--- src/rtl/disp_scan.sv ---
// Four-digit multiplexed 7-segment scanner: steps one slot per rising edge of slow_clk,
// decodes BCD with leading-zero blanking, and registers anodes/segments together.
module disp_scan (
  input  logic        clk,
  input  logic        rst,
  input  logic        slow_clk,
  input  logic [15:0] digits,
  input  logic [3:0]  dp_in,
  input  logic        lz_blank,
  output logic [3:0]  an,
  output logic [6:0]  seg,
  output logic        dp
);

  logic       r_s_q;
  logic [1:0] r_sel;
  logic [3:0] r_an;
  logic [6:0] r_seg;
  logic       r_dp;

  logic       w_tick;
  logic [3:0] w_digit;
  logic       w_blank;
  logic [3:0] w_an;
  logic [6:0] w_seg;
  logic       w_dp;

  function automatic logic [6:0] seg_decode(input logic [3:0] d);
    logic [6:0] s;
    case (d)
      4'd0:    s = 7'b1000000;
      4'd1:    s = 7'b1111001;
      4'd2:    s = 7'b0100100;
      4'd3:    s = 7'b0110000;
      4'd4:    s = 7'b0011001;
      4'd5:    s = 7'b0010010;
      4'd6:    s = 7'b0000010;
      4'd7:    s = 7'b1111000;
      4'd8:    s = 7'b0000000;
      4'd9:    s = 7'b0010000;
      default: s = 7'b0111111;
    endcase
    return s;
  endfunction

  // A slot is blanked only while every digit from it leftwards is a literal zero;
  // dash codes are nonzero, so they stop the blanking run.
  function automatic logic slot_blank(input logic [1:0] sel, input logic [15:0] d,
                                      input logic lz);
    logic z3, z2, z1, b;
    z3 = (d[15:12] == 4'd0);
    z2 = (d[11:8]  == 4'd0);
    z1 = (d[7:4]   == 4'd0);
    case (sel)
      2'd3:    b = lz & z3;
      2'd2:    b = lz & z3 & z2;
      2'd1:    b = lz & z3 & z2 & z1;
      default: b = 1'b0;
    endcase
    return b;
  endfunction

  assign w_tick = slow_clk & ~r_s_q;

  // Stage boundary: combinational slot selection and decode from the current sel.
  always_comb begin
    w_digit = digits[3:0];
    w_an    = 4'b1110;
    case (r_sel)
      2'd0: begin w_digit = digits[3:0];   w_an = 4'b1110; end
      2'd1: begin w_digit = digits[7:4];   w_an = 4'b1101; end
      2'd2: begin w_digit = digits[11:8];  w_an = 4'b1011; end
      default: begin w_digit = digits[15:12]; w_an = 4'b0111; end
    endcase
  end

  assign w_blank = slot_blank(r_sel, digits, lz_blank);

  always_comb begin
    w_seg = seg_decode(w_digit);
    w_dp  = ~dp_in[r_sel];
    if (w_blank) begin
      w_seg = 7'b1111111;
      w_dp  = 1'b1;
    end
  end

  // Stage boundary: edge detector, scan counter and output registers share one edge,
  // so anodes and segments always switch together.
  always_ff @(posedge clk) begin
    if (rst) begin
      r_s_q <= 1'b1;
      r_sel <= 2'd0;
      r_an  <= 4'b1111;
      r_seg <= 7'b1111111;
      r_dp  <= 1'b1;
    end else begin
      r_s_q <= slow_clk;
      if (w_tick) r_sel <= r_sel + 2'd1;
      r_an  <= w_blank ? 4'b1111 : w_an;
      r_seg <= w_seg;
      r_dp  <= w_dp;
    end
  end

  assign an  = r_an;
  assign seg = r_seg;
  assign dp  = r_dp;

endmodule

--- config.mk ---
export PLATFORM = asap7
export DESIGN_NAME = disp_scan
export DESIGN_NICKNAME = d
export VERILOG_FILES = /design/src/rtl/disp_scan.sv
export SDC_FILE = /design/constraint.sdc
export NUM_CORES = 1
export LEC_CHECK = 0
export BUFFER_PORTS_ARGS = -buffer_cell BUFx2_ASAP7_75t_R
export CORE_UTILIZATION = 50
export CORNER = BC
export DETAILED_ROUTE_END_ITERATION = 10
export GPL_TIMING_DRIVEN = 0
export PLACE_DENSITY_LB_ADDON = 0.15
export SYNTH_ARGS = -nofsm -noshare
export SYNTH_HDL_FRONTEND = slang
export SYNTH_SLANG_ARGS = --single-unit
export TNS_END_PERCENT = 50
--- constraint.sdc ---
# times in ps, capacitances in fF
create_clock -name clk -period 220 [get_ports clk]
set_input_delay 44 -clock clk [delete_from_list [all_inputs] [get_ports clk]]
set_output_delay 44 -clock clk [all_outputs]
set_load 3 [all_outputs]
==> results of run 1 <==
## power by group through the flow
stage | Sequential, mW | Combinational, mW | Clock [mW]
3_3_place_gp | 0.117 | 0.0767 | 0
5_1_grt | 0.113 | 0.0809 | 0.0591
4_1_cts | 0.113 | 0.0776 | 0.0560
3_5_place_dp | 0.117 | 0.0776 | 0
6_report | 0.113 | 0.0773 | 0.0554
2_1_floorplan | 0.117 | 0.0555 | 0
## logic make-up after synthesis
| family | after synthesis | share of synthesized area |
|---|---|---|
| and+or+nand+nor | 37 | 0.260 |
| AOI/OAI and AO/OA | 30 | 0.280 |
| buffers and inverters | 28 | 0.110 |
| DFF | 15 | 0.326 |
| xor gates and xnor gates | 2 | 0.0239 |
## routing by layer
| metal | track usage | wire length [µm] |
|---|---|---|
| M4 | 0.0361 | 33 |
| M7 | 0 | 0 |
| M6 | 0 | 0 |
| M5 | 0.0285 | 8 |
| M3 | 0.118 | 108 |
| M2 | 0.116 | 85 |
## cells in the final DEF (no fill, tap or decap), drive strengths merged, types with 5 or more instances in the layout
cell type and n:
AND2 5, AO21 8, BUF 43, DFFHQN 15
INV 24, NAND2 11, NOR2 6, OA211 9
OR3 7
## state kept, by name, indices dropped and copies added (netlist names)
| register | cells |
|---|---|
| r_s_q | 1 |
| seg | 7 |
| an | 4 |
| r_sel | 2 |
| dp | 1 |
## synthesized netlist by cell type, drive strengths merged
library cell,instances
AND2,5
AO21,8
AO211,2
AO221,2
AOI211,3
BUF,4
DFFHQN,15
INV,24
NAND2,11
NOR2,6
OA21,2
OA211,9
OAI21,3
OAI22,1
OR2,3
OR3,7
OR4,3
OR5,2
XNOR2,2
## area by class of cell
class	instances	share of cell area
timing repair buffer	35	0.147
sequential	15	0.253
buffer	4	0.0236
inverter	24	0.0615
tap	36	0.0607
clock buffer	4	0.0168
multi-input combinational	69	0.437
## worst max path at each step
stage | from | end | slack [ps]
floorplan | r_sel[1]$_SDFFE_PP0P_ | seg[5]$_SDFF_PP1_ | 45
finish | r_sel[1]$_SDFFE_PP0P_ | seg[5]$_SDFF_PP1_ | 38
global route | r_sel[1]$_SDFFE_PP0P_ | seg[5]$_SDFF_PP1_ | 33
detailed placement | digits[9] | seg[5]$_SDFF_PP1_ | 30
global placement | digits[9] | seg[5]$_SDFF_PP1_ | 30
CTS | r_sel[1]$_SDFFE_PP0P_ | seg[5]$_SDFF_PP1_ | 39
## stage by stage
stage / area (µm²) / power (mW) / instances / setup WS [ps]
after floorplan: 13.4 / 0.172 / 112 / 45.0
after global routing: 17.3 / 0.253 / 187 / 32.9
after CTS: 17.3 / 0.247 / 187 / 38.7
after global placement: 17.0 / 0.194 / 183 / 30.3
after detailed placement: 17.0 / 0.195 / 183 / 29.7
final: 17.3 / 0.246 / 187 / 37.7
==> impl_results.md, run 1 <==
* CTS tree: done
* Core area at 24.9 µm²
* Min-Delay Endpoint: r_sel[1]$_SDFFE_PP0P_
* YS warnings at 1
* Final slew viol count at 0
* Row cnt at 18
* DRC violations left at 0
* Die Span Y at 7.18 µm
* Initial core utilization at 0.538
* Hold Fails Final Rpt at 0
* Post-Synthesis Cells at 112
* Synthesized flop and latch total at 15
* Portion of total power attributed to sequential cells at 0.461
* R2R cell count at 6
* Register area share after synthesis at 0.326
* Peak VDD IR at 6.90 mV
* Clock power share at 0.225
* R2r setup slk at 38 ps
* Minimum clock period at 182 ps
* Multi-input gate area at 7.57 µm²
* Worst Hold Depth at 2
* Slowest CP cell: DFFHQNx1
* Min-Delay Path Class: input pin to flip-flop
* Unique masters post-synth at 26
* Post-CTS Resized at 0
* Later-pin clock latency in the skew report at 31 ps
* Slew margin rel. at 0.854
* TritonCTS Buffers at 3
* Final setup violation count at 0
* TritonRoute pass-1 iters at 2
* Synthesized area at 13.4 µm²
* Clk_skew at 2.81 ps
* Min-delay src: rst
* Via/cell ratio at 5.48
* Post-layout util at 0.694
* Crit path max-delay family: compound AO/OA/AOI/OAI gates
* Gr ovfl total at 0
* Critical path arrival at 206 ps
* Sw Pwr at 0.0720 mW
* Fmax at 5480 MHz
* Data required, critical path at 243 ps
* Share of layout cells above drive strength 1 at 0.457
* RSZ-0062 raised after global routing: false
* Die area at 51.5 µm²
* Mapped Avg Cell Area at 0.120 µm²
* Detailed Route Iter0 Violations at 15
* Worst-path cell chain: BUFx6f > NAND2x1 > OA211x2 > OAI22x1 > AO21x1 > AO221x2
* Routed Antenna Nets at 0
* Total internal power at 0.174 mW
* IO Port Bufs at 35
* Routability cong. at 0.498
* Die X at 7.18 µm
* ANT cells at 0
* Final setup TNS at 0 ps
* Crit Path Class: flip-flop to flip-flop
* Top cell type's share of synthesized area at 0.326
* WL final at 236 µm
* Register area at 4.37 µm²
* Ratio of final minimum period to clock period at 0.829
* # fillers at 145
* Clk buf depth at 2
* Worst hold slack at 21.6 ps
* Worst r2r dst: seg[5]$_SDFF_PP1_
* Clock Pin Slew Worst Setup and Hold Paths at 20 ps
* Total setup buffers inserted after CTS at 0
* Sw frac at 0.293
* Routed len/inst at 1.26 µm
* Worst Path Max Fanout at 10
* Critical Path Stages at 6
* Slowest stage delay, CP at 48 ps
* Area grow syn2layout at 29.0%
* IO Pins at 36
* Static Leak at 10.7 nW
* Post-Syn Nets at 136
* CTS root buf: BUFx2
* Post-CTS Hold Buffers at 0
* CP Capture Type: flip-flop
* Reg2reg start: r_sel[1]$_SDFFE_PP0P_
* Synth area leaders: DFFHQNx1, OA211x2, INVx1
* CP Buf/Inv Count at 1
* CTS H-tree depth at 1
* Tightest Pin Transition at 46.6 ps
* Largest net degree at the start of global routing at 11
* CP Launch Type: flip-flop
* Final HPWL DP at 205 µm
* Power per cell area at 14,200 nW/µm²
* Synth area leader: DFFHQNx1
* CTS sink cnt at 15
* Comb power frac at 0.314
* Max-Cap Viols at 0
* Status: finished, final reports clean
* First-pass GRT wire length at 398 µm
* Total number of vias at 1,025
* Final nets at 176
* Vias in the first global route at 965
* Overall global routing resource usage at 0.0607
Power figures use the tool's default switching activity.
==> inputs of run 2 (changes only) <==
--- a/config.mk
+++ b/config.mk
@@ -5,8 +5,9 @@
 export SDC_FILE = /design/constraint.sdc
 export NUM_CORES = 1
 export LEC_CHECK = 0
+export ABC_AREA = 1
 export BUFFER_PORTS_ARGS = -buffer_cell BUFx2_ASAP7_75t_R
-export CORE_UTILIZATION = 50
+export CORE_UTILIZATION = 47
 export CORNER = BC
 export DETAILED_ROUTE_END_ITERATION = 10
 export GPL_TIMING_DRIVEN = 0
==> constraint.sdc (replaced) <==
# times in ps, capacitances in fF
create_clock -name clk -period 160 [get_ports clk]
set_input_delay 32 -clock clk [delete_from_list [all_inputs] [get_ports clk]]
set_output_delay 32 -clock clk [all_outputs]
set_load 3 [all_outputs]
==> run 2 against run 1 <==
  * The run now ends with negative setup slack unresolved
  * Global-route usage decreased by 0.13 points
  * Power increased by 49%
  * Sequential share of layout area decreased by 4.0 points
  * Clock skew decreased by 1.3 ps
  * Routed wire length increased by 12%
  * Core utilization decreased by 1.5 points
  * Final area increased by 19%
  * Critical path type unchanged
  * Critical endpoint is now seg[0]$_SDFF_PP1_
==> impl_results.md, run 2 <==
* Final setup violation count at 11 (was 0)
* Largest net degree at the start of global routing at 10 (was 11)
* Detailed Route Iter0 Violations at 8 (was 15)
* Data required, critical path at 184 ps (was 243 ps)
* R2r setup slk at -20 ps (was 38 ps)
* IO Pins at 36 (unchanged)
* Unique masters post-synth at 23 (was 26)
* Initial core utilization at 0.501 (was 0.538)
* IO Port Bufs at 35 (unchanged)
* Die X at 7.69 µm (was 7.18 µm)
* Critical path arrival at 204 ps (was 206 ps)
* Fmax at 5570 MHz (was 5480 MHz)
* Portion of total power attributed to sequential cells at 0.428 (was 0.461)
* Via/cell ratio at 4.94 (was 5.48)
* CTS H-tree depth at 1 (unchanged)
* Final Cell Area at 20.6 µm² (was 17.3 µm²)
* CP Capture Type: flip-flop (unchanged)
* Min-Delay Endpoint: r_s_q$_SDFF_PP1_ (was r_sel[1]$_SDFFE_PP0P_)
* WL final at 265 µm (was 236 µm)
* Worst hold slack at 14.9 ps (was 21.6 ps)
* Minimum clock period at 180 ps (was 182 ps)
* Overall global routing resource usage at 0.0594 (was 0.0607)
* Post-Synthesis Cells at 134 (was 112)
* Post-Syn Nets at 158 (was 136)
* Clk_skew at 1.49 ps (was 2.81 ps)
* TritonCTS Buffers at 3 (unchanged)
* Clock Pin Slew Worst Setup and Hold Paths at 20 ps (about the same)
* Synth async-reset ratio at 0 (unchanged)
* Crit Path Class: flip-flop to flip-flop (unchanged)
* Final HPWL DP at 228 µm (was 205 µm)
* Status: complete, but fails checks (was finished, final reports clean)
* Largest register FFs at 7 (unchanged)
* Top cell type's share of synthesized area at 0.288 (was 0.326)
* Final slew viol count at 0 (unchanged)
* Die area at 59.1 µm² (was 51.5 µm²)
* Routability cong. at 0.483 (was 0.498)
* R2R cell count at 9 (was 6)
* Hold Fails Final Rpt at 0 (unchanged)
* Die Span Y at 7.69 µm (was 7.18 µm)
* Min-delay src: slow_clk (was rst)
* Post-layout util at 0.679 (was 0.694)
* Routed len/inst at 1.19 µm (was 1.26 µm)
* Failing checks: negative setup slack
* Gr ovfl total at 0 (unchanged)
* Most common flop cell mapped by yosys: DFFHQNx1 (unchanged)
* Worst Path Max Fanout at 7 (was 10)
* Register area share after synthesis at 0.288 (was 0.326)
* Ratio of final minimum period to clock period at 1.12 (was 0.829)
* Synthesized flop and latch total at 15 (unchanged)
* ANT cells at 0 (unchanged)
* CP Launch Type: flip-flop (unchanged)
* CTS root buf: BUFx2 (unchanged)
* Sw frac at 0.339 (was 0.293)
* Min-Delay Path Class: input pin to flip-flop (unchanged)
* Reg2reg start: r_sel[1]$_SDFFE_PP0P_ (unchanged)
* Comb power frac at 0.357 (was 0.314)
* CTS tree: done (unchanged)
* Share of layout cells above drive strength 1 at 0.410 (was 0.457)
* Later-pin clock latency in the skew report at 31 ps (about the same)
* CTS sink cnt at 15 (unchanged)
* Placement Cell Area at 19.2 µm² (was 17.0 µm²)
* Most frequent cell after synthesis: INVx1 (unchanged)
* Worst Hold Depth at 2 (unchanged)
* Commonest non-fill, non-tap cells in the layout: BUFx2, INVx1, NAND2x1 (was BUFx2, INVx1, DFFHQNx1)
* Row cnt at 20 (was 18)
* Static Leak at 13.4 nW (was 10.7 nW)
* Most frequent cells after synthesis: INVx1, NAND2x1, DFFHQNx1, NOR2x1, OAI21x1 (was INVx1, DFFHQNx1, NAND2x1)
* Tightest Pin Transition at 42.1 ps (was 46.6 ps)
* Peak VDD IR at 11.0 mV (was 6.90 mV)
* Synthesized area at 15.2 µm² (was 13.4 µm²)
* YS warnings at 1 (unchanged)
* Post-Layout Cell Count at 223 (was 187)
* Routed Antenna Nets at 0 (unchanged)
* Power per cell area at 17,800 nW/µm² (was 14,200 nW/µm²)
* # fillers at 181 (was 145)
* Core area at 30.3 µm² (was 24.9 µm²)
* First-pass GRT wire length at 456 µm (was 398 µm)
* Mapped Avg Cell Area at 0.113 µm² (was 0.120 µm²)
* Max-Cap Viols at 0 (unchanged)
* Clock power share at 0.215 (was 0.225)
* Vias in the first global route at 1,110 (was 965)
* TritonRoute pass-1 iters at 2 (unchanged)
* Synth area leader: DFFHQNx1 (unchanged)
* Slew margin rel. at 0.869 (was 0.854)
* Clk buf depth at 2 (unchanged)
* Total number of vias at 1,101 (was 1,025)
* Commonest non-fill, non-tap cell in the layout: BUFx2 (unchanged)
* DRC violations left at 0 (unchanged)
* Fin worst setup slack at -19.6 ps (was 37.7 ps)
* Sw Pwr at 0.124 mW (was 0.0720 mW)
* Area grow syn2layout at 35.5% (was 29.0%)
* RSZ-0062 raised after global routing: true (was false)
* Worst r2r dst: seg[0]$_SDFF_PP1_ (was seg[5]$_SDFF_PP1_)
* Total internal power at 0.242 mW (was 0.174 mW)
* Final nets at 208 (was 176)
* DP Cell Count at 209 (was 183)
* Synth area leaders: DFFHQNx1, NAND2x1, OAI21x1 (was DFFHQNx1, OA211x2, INVx1)
-- run 2: worst max path at each step --
stage / start / end / slack [ps] / cells after the start
finish: r_sel[1]$_SDFFE_PP0P_ / seg[0]$_SDFF_PP1_ / -20 / 9
global route: r_sel[1]$_SDFFE_PP0P_ / seg[0]$_SDFF_PP1_ / -28 / 9
CTS: r_sel[1]$_SDFFE_PP0P_ / seg[0]$_SDFF_PP1_ / -20 / 8
detailed placement: r_sel[1]$_SDFFE_PP0P_ / seg[0]$_SDFF_PP1_ / -25 / 9
global placement: r_sel[0]$_SDFFE_PP0P_ / seg[5]$_SDFF_PP1_ / -24 / 9
floorplan: r_sel[0]$_SDFFE_PP0P_ / seg[4]$_SDFF_PP1_ / -17 / 8
-- run 2: critical path, cell delays in order (launching register included) --
cell	delay [ps]
DFFHQNx2	56
BUFx6f	21
NAND2x2	10
NOR2x1	9
NOR2x1	12
NAND2x2	20
OAI21x1	14
INVx1	10
AOI21x1	8
NAND2x1	9
-- run 2: timing repair --
action,in CTS,in global routing
gates cloned,1,0
endpoints found under the setup margin,11,11
pin swaps,14,4
hold buffers,0,0
gates resized for setup,4,1
setup buffers,9,0
-- run 2: power groups by stage --
| stage | clock [mW] | sequential, mW | combinational (mW) |
|---|---|---|---|
| floorplan | 0 | 0.162 | 0.0880 |
| global placement | 0 | 0.162 | 0.119 |
| detailed placement | 0 | 0.162 | 0.120 |
| CTS | 0.0805 | 0.157 | 0.131 |
| global route | 0.0849 | 0.157 | 0.137 |
| finish | 0.0784 | 0.157 | 0.131 |
-- run 2: routing by layer --
metal / track usage / wire [µm] / part of all wire
M6: 0 / 0 / 0
M3: 0.113 / 120 / 0.45
M4: 0.0219 / 24 / 0.091
M5: 0.0310 / 16 / 0.060
M2: 0.125 / 103 / 0.39
M7: 0 / 0 / 0
-- run 2: cell families (layout without fill, tap and decap cells) --
family	count (synthesis)	count (layout)	share of synthesized area
simple gates	55	55	0.371
buf+inv	36	85	0.132
compound gates	28	28	0.208
flops	15	15	0.288
-- run 2: area by class of cell --
type,count,area (µm²),share of cell area
repair buffers,45,3.54,0.172
plain buffers,2,0.379,0.0184
inverters,34,1.65,0.0800
well taps,40,1.17,0.0567
flip-flops and latches,15,4.39,0.213
multi-input cells,83,9.17,0.445
clock buffers,4,0.292,0.0142
-- run 2: through the flow --
step	worst slack (ps)	setup TNS [ps]	power, mW
after floorplan	-16.8	-106	0.250
after global placement	-24.2	-194	0.281
after detailed placement	-25.4	-207	0.282
after CTS	-19.5	-127	0.368
after global routing	-27.7	-197	0.378
final	-19.6	-119	0.366
==> inputs of run 3 (changes only) <==
--- a/config.mk
+++ b/config.mk
@@ -5,9 +5,9 @@
 export SDC_FILE = /design/constraint.sdc
 export NUM_CORES = 1
 export LEC_CHECK = 0
-export ABC_AREA = 1
+export ABC_AREA = 0
 export BUFFER_PORTS_ARGS = -buffer_cell BUFx2_ASAP7_75t_R
-export CORE_UTILIZATION = 47
+export CORE_UTILIZATION = 45
 export CORNER = BC
 export DETAILED_ROUTE_END_ITERATION = 10
 export GPL_TIMING_DRIVEN = 0
==> run 3 against run 2 <==
  * The run still ends with negative setup slack unresolved
  * Critical path type unchanged
  * Critical path depth decreased by 3
  * Fmax increased by 0.57%
  * First-iteration DRC count increased by 130%
  * Final area decreased by 12%
  * Non-clock buffer count decreased by 3
  * Global-route usage decreased by 0.22 points
  * Highest routed layer unchanged
  * Worst setup slack improved by 1.0 ps
==> impl_results.md, run 3 (synthesized netlist as in run 1, its figures left out) <==
* Worst hold slack at 9.40 ps (was 14.9 ps)
* Slowest stage delay, CP at 53 ps (was 56 ps)
* CP Capture Type: flip-flop (unchanged)
* Worst Path Max Fanout at 5 (was 7)
* Clk_skew at 1.85 ps (was 1.49 ps)
* IO Port Bufs at 35 (unchanged)
* Max-Cap Viols at 0 (unchanged)
* Worst Hold Depth at 2 (unchanged)
* RSZ-0062 raised after global routing: true (unchanged)
* Clk buf depth at 2 (unchanged)
* Via/cell ratio at 5.30 (was 4.94)
* Slew margin rel. at 0.892 (was 0.869)
* Final Cell Area at 18.1 µm² (was 20.6 µm²)
* R2r setup slk at -19 ps (was -20 ps)
* CTS tree: done (unchanged)
* Placement Cell Area at 17.1 µm² (was 19.2 µm²)
* Die area at 55.6 µm² (was 59.1 µm²)
* Worst r2r dst: seg[5]$_SDFF_PP1_ (was seg[0]$_SDFF_PP1_)
* Commonest non-fill, non-tap cells in the layout: BUFx2, INVx1, DFFHQNx1 (was BUFx2, INVx1, NAND2x1)
* Status: complete, but fails checks (unchanged)
* Reg2reg start: r_sel[1]$_SDFFE_PP0P_ (unchanged)
* CP Launch Type: flip-flop (unchanged)
* Final HPWL DP at 202 µm (was 228 µm)
* Gr ovfl total at 0 (unchanged)
* CTS sink cnt at 15 (unchanged)
* IO Pins at 36 (unchanged)
* First-pass GRT wire length at 426 µm (was 456 µm)
* Post-Layout Cell Count at 194 (was 223)
* Final setup violation count at 7 (was 11)
* Die Span Y at 7.46 µm (was 7.69 µm)
* TritonRoute pass-1 iters at 2 (unchanged)
* Overall global routing resource usage at 0.0572 (was 0.0594)
* Row cnt at 19 (was 20)
* Initial core utilization at 0.484 (was 0.501)
* Min-Delay Path Class: input pin to flip-flop (unchanged)
* ANT cells at 0 (unchanged)
* Area grow syn2layout at 35.2% (was 35.5%)
* Min-delay src: rst (was slow_clk)
* Commonest non-fill, non-tap cell in the layout: BUFx2 (unchanged)
* Min-Delay Endpoint: r_sel[0]$_SDFFE_PP0P_ (was r_s_q$_SDFF_PP1_)
* Data required, critical path at 191 ps (was 184 ps)
* Largest net degree at the start of global routing at 11 (was 10)
* CTS root buf: BUFx2 (unchanged)
* Post-layout util at 0.655 (was 0.679)
* Fin worst setup slack at -18.6 ps (was -19.6 ps)
* Critical path arrival at 210 ps (was 204 ps)
* Share of layout cells above drive strength 1 at 0.500 (was 0.410)
* Worst-path cell chain: BUFx2 > NAND2x1 > OA211x2 > OR2x6 > AO21x1 > AO221x2 (was BUFx6f > NAND2x2 > NOR2x1 > NOR2x1 > NAND2x2 > OAI21x1 > INVx1 > AOI21x1 > NAND2x1)
* Static Leak at 11.8 nW (was 13.4 nW)
* Minimum clock period at 179 ps (was 180 ps)
* Ratio of final minimum period to clock period at 1.12 (about the same)
* R2R cell count at 6 (was 9)
* Slowest CP cell: DFFHQNx2 (unchanged)
* Routability cong. at 0.499 (was 0.483)
* Routed Antenna Nets at 0 (unchanged)
* Routed len/inst at 1.25 µm (was 1.19 µm)
* Failing checks: negative setup slack (unchanged)
* Hold Fails Final Rpt at 0 (unchanged)
* DRC violations left at 0 (unchanged)
* Peak VDD IR at 8.52 mV (was 11.0 mV)
* Tightest Pin Transition at 34.6 ps (was 42.1 ps)
* Detailed Route Iter0 Violations at 18 (was 8)
* Final setup TNS at -94.8 ps (was -119 ps)
* Power per cell area at 19,100 nW/µm² (was 17,800 nW/µm²)
* Core area at 27.7 µm² (was 30.3 µm²)
* CTS H-tree depth at 1 (unchanged)
* Clock Pin Slew Worst Setup and Hold Paths at 19 ps (was 20 ps)
* Final slew viol count at 0 (unchanged)
* Total number of vias at 1,029 (was 1,101)
* DP Cell Count at 185 (was 209)
* Fmax at 5600 MHz (was 5570 MHz)
* Crit Path Class: flip-flop to flip-flop (unchanged)
* Later-pin clock latency in the skew report at 31 ps (about the same)
* Die X at 7.46 µm (was 7.69 µm)
* TritonCTS Buffers at 3 (unchanged)
* Final nets at 181 (was 208)
* Largest register FFs at 7 (unchanged)
* WL final at 243 µm (was 265 µm)
* Vias in the first global route at 1,037 (was 1,110)
-- run 3: cell type report --
cell class	count	area, µm²
Fill cell	166	9.56
Multi-Input combinational cell	69	7.68
Sequential cell	15	4.39
Timing Repair Buffer	40	3.03
Tap cell	38	1.11
Inverter	24	1.08
Buffer	4	0.554
Clock buffer	4	0.292
-- run 3: timing repair --
action                     4_1_cts  5_1_grt
cloned                           1        0
hold buffers                     0        0
resized for setup                4        3
setup buffers                    1        3
pin swaps                        9        5
setup endpoints to repair       10       10
-- run 3: worst max path at each step --
| stage | startpoint | endpoint | slack (ps) | cells after the start |
|---|---|---|---|---|
| after floorplan | r_sel[1]$_SDFFE_PP0P_ | seg[5]$_SDFF_PP1_ | -15 | 6 |
| after global placement | r_sel[1]$_SDFFE_PP0P_ | seg[5]$_SDFF_PP1_ | -21 | 6 |
| after detailed placement | r_sel[1]$_SDFFE_PP0P_ | seg[5]$_SDFF_PP1_ | -22 | 6 |
| after CTS | r_sel[1]$_SDFFE_PP0P_ | seg[5]$_SDFF_PP1_ | -18 | 6 |
| after global routing | r_sel[1]$_SDFFE_PP0P_ | seg[5]$_SDFF_PP1_ | -21 | 6 |
| final | r_sel[1]$_SDFFE_PP0P_ | seg[5]$_SDFF_PP1_ | -19 | 6 |
-- run 3: layer usage --
layer | share of wire | global-route usage | vias up | wire [µm]
M6 | 0 | 0 | 0 | 0
M5 | 0.045 | 0.0333 | 0 | 11
M3 | 0.43 | 0.106 | 57 | 105
M4 | 0.11 | 0.0290 | 14 | 26
M7 | 0 | 0 | - | 0
M1 | - | - | 463 | -
M2 | 0.41 | 0.115 | 495 | 99
-- run 3: worst max-delay path: cells and delay by family, from the launching register on --
family | cells | cell delay (ps)
AO/OA/AOI/OAI | 3 | 72
AND/OR/NAND/NOR | 2 | 29
flip-flops | 1 | 53
buffers and inverters | 1 | 23
-- run 3: per-stage QoR --
step | setup WS (ps) | power [mW]
detailed placement | -21.9 | 0.268
global route | -21.2 | 0.358
floorplan | -15.0 | 0.238
CTS | -18.3 | 0.344
finish | -18.6 | 0.347
global placement | -21.1 | 0.267
-- run 3: report_power, final --
group | internal [mW] | leakage (nW) | switching (mW) | total (mW)
combinational | 0.0583 | 9.48 | 0.0546 | 0.113
sequential | 0.153 | 2.13 | 0.00320 | 0.156
clock | 0.0333 | 0.174 | 0.0450 | 0.0783
total | 0.244 | 11.8 | 0.103 | 0.347
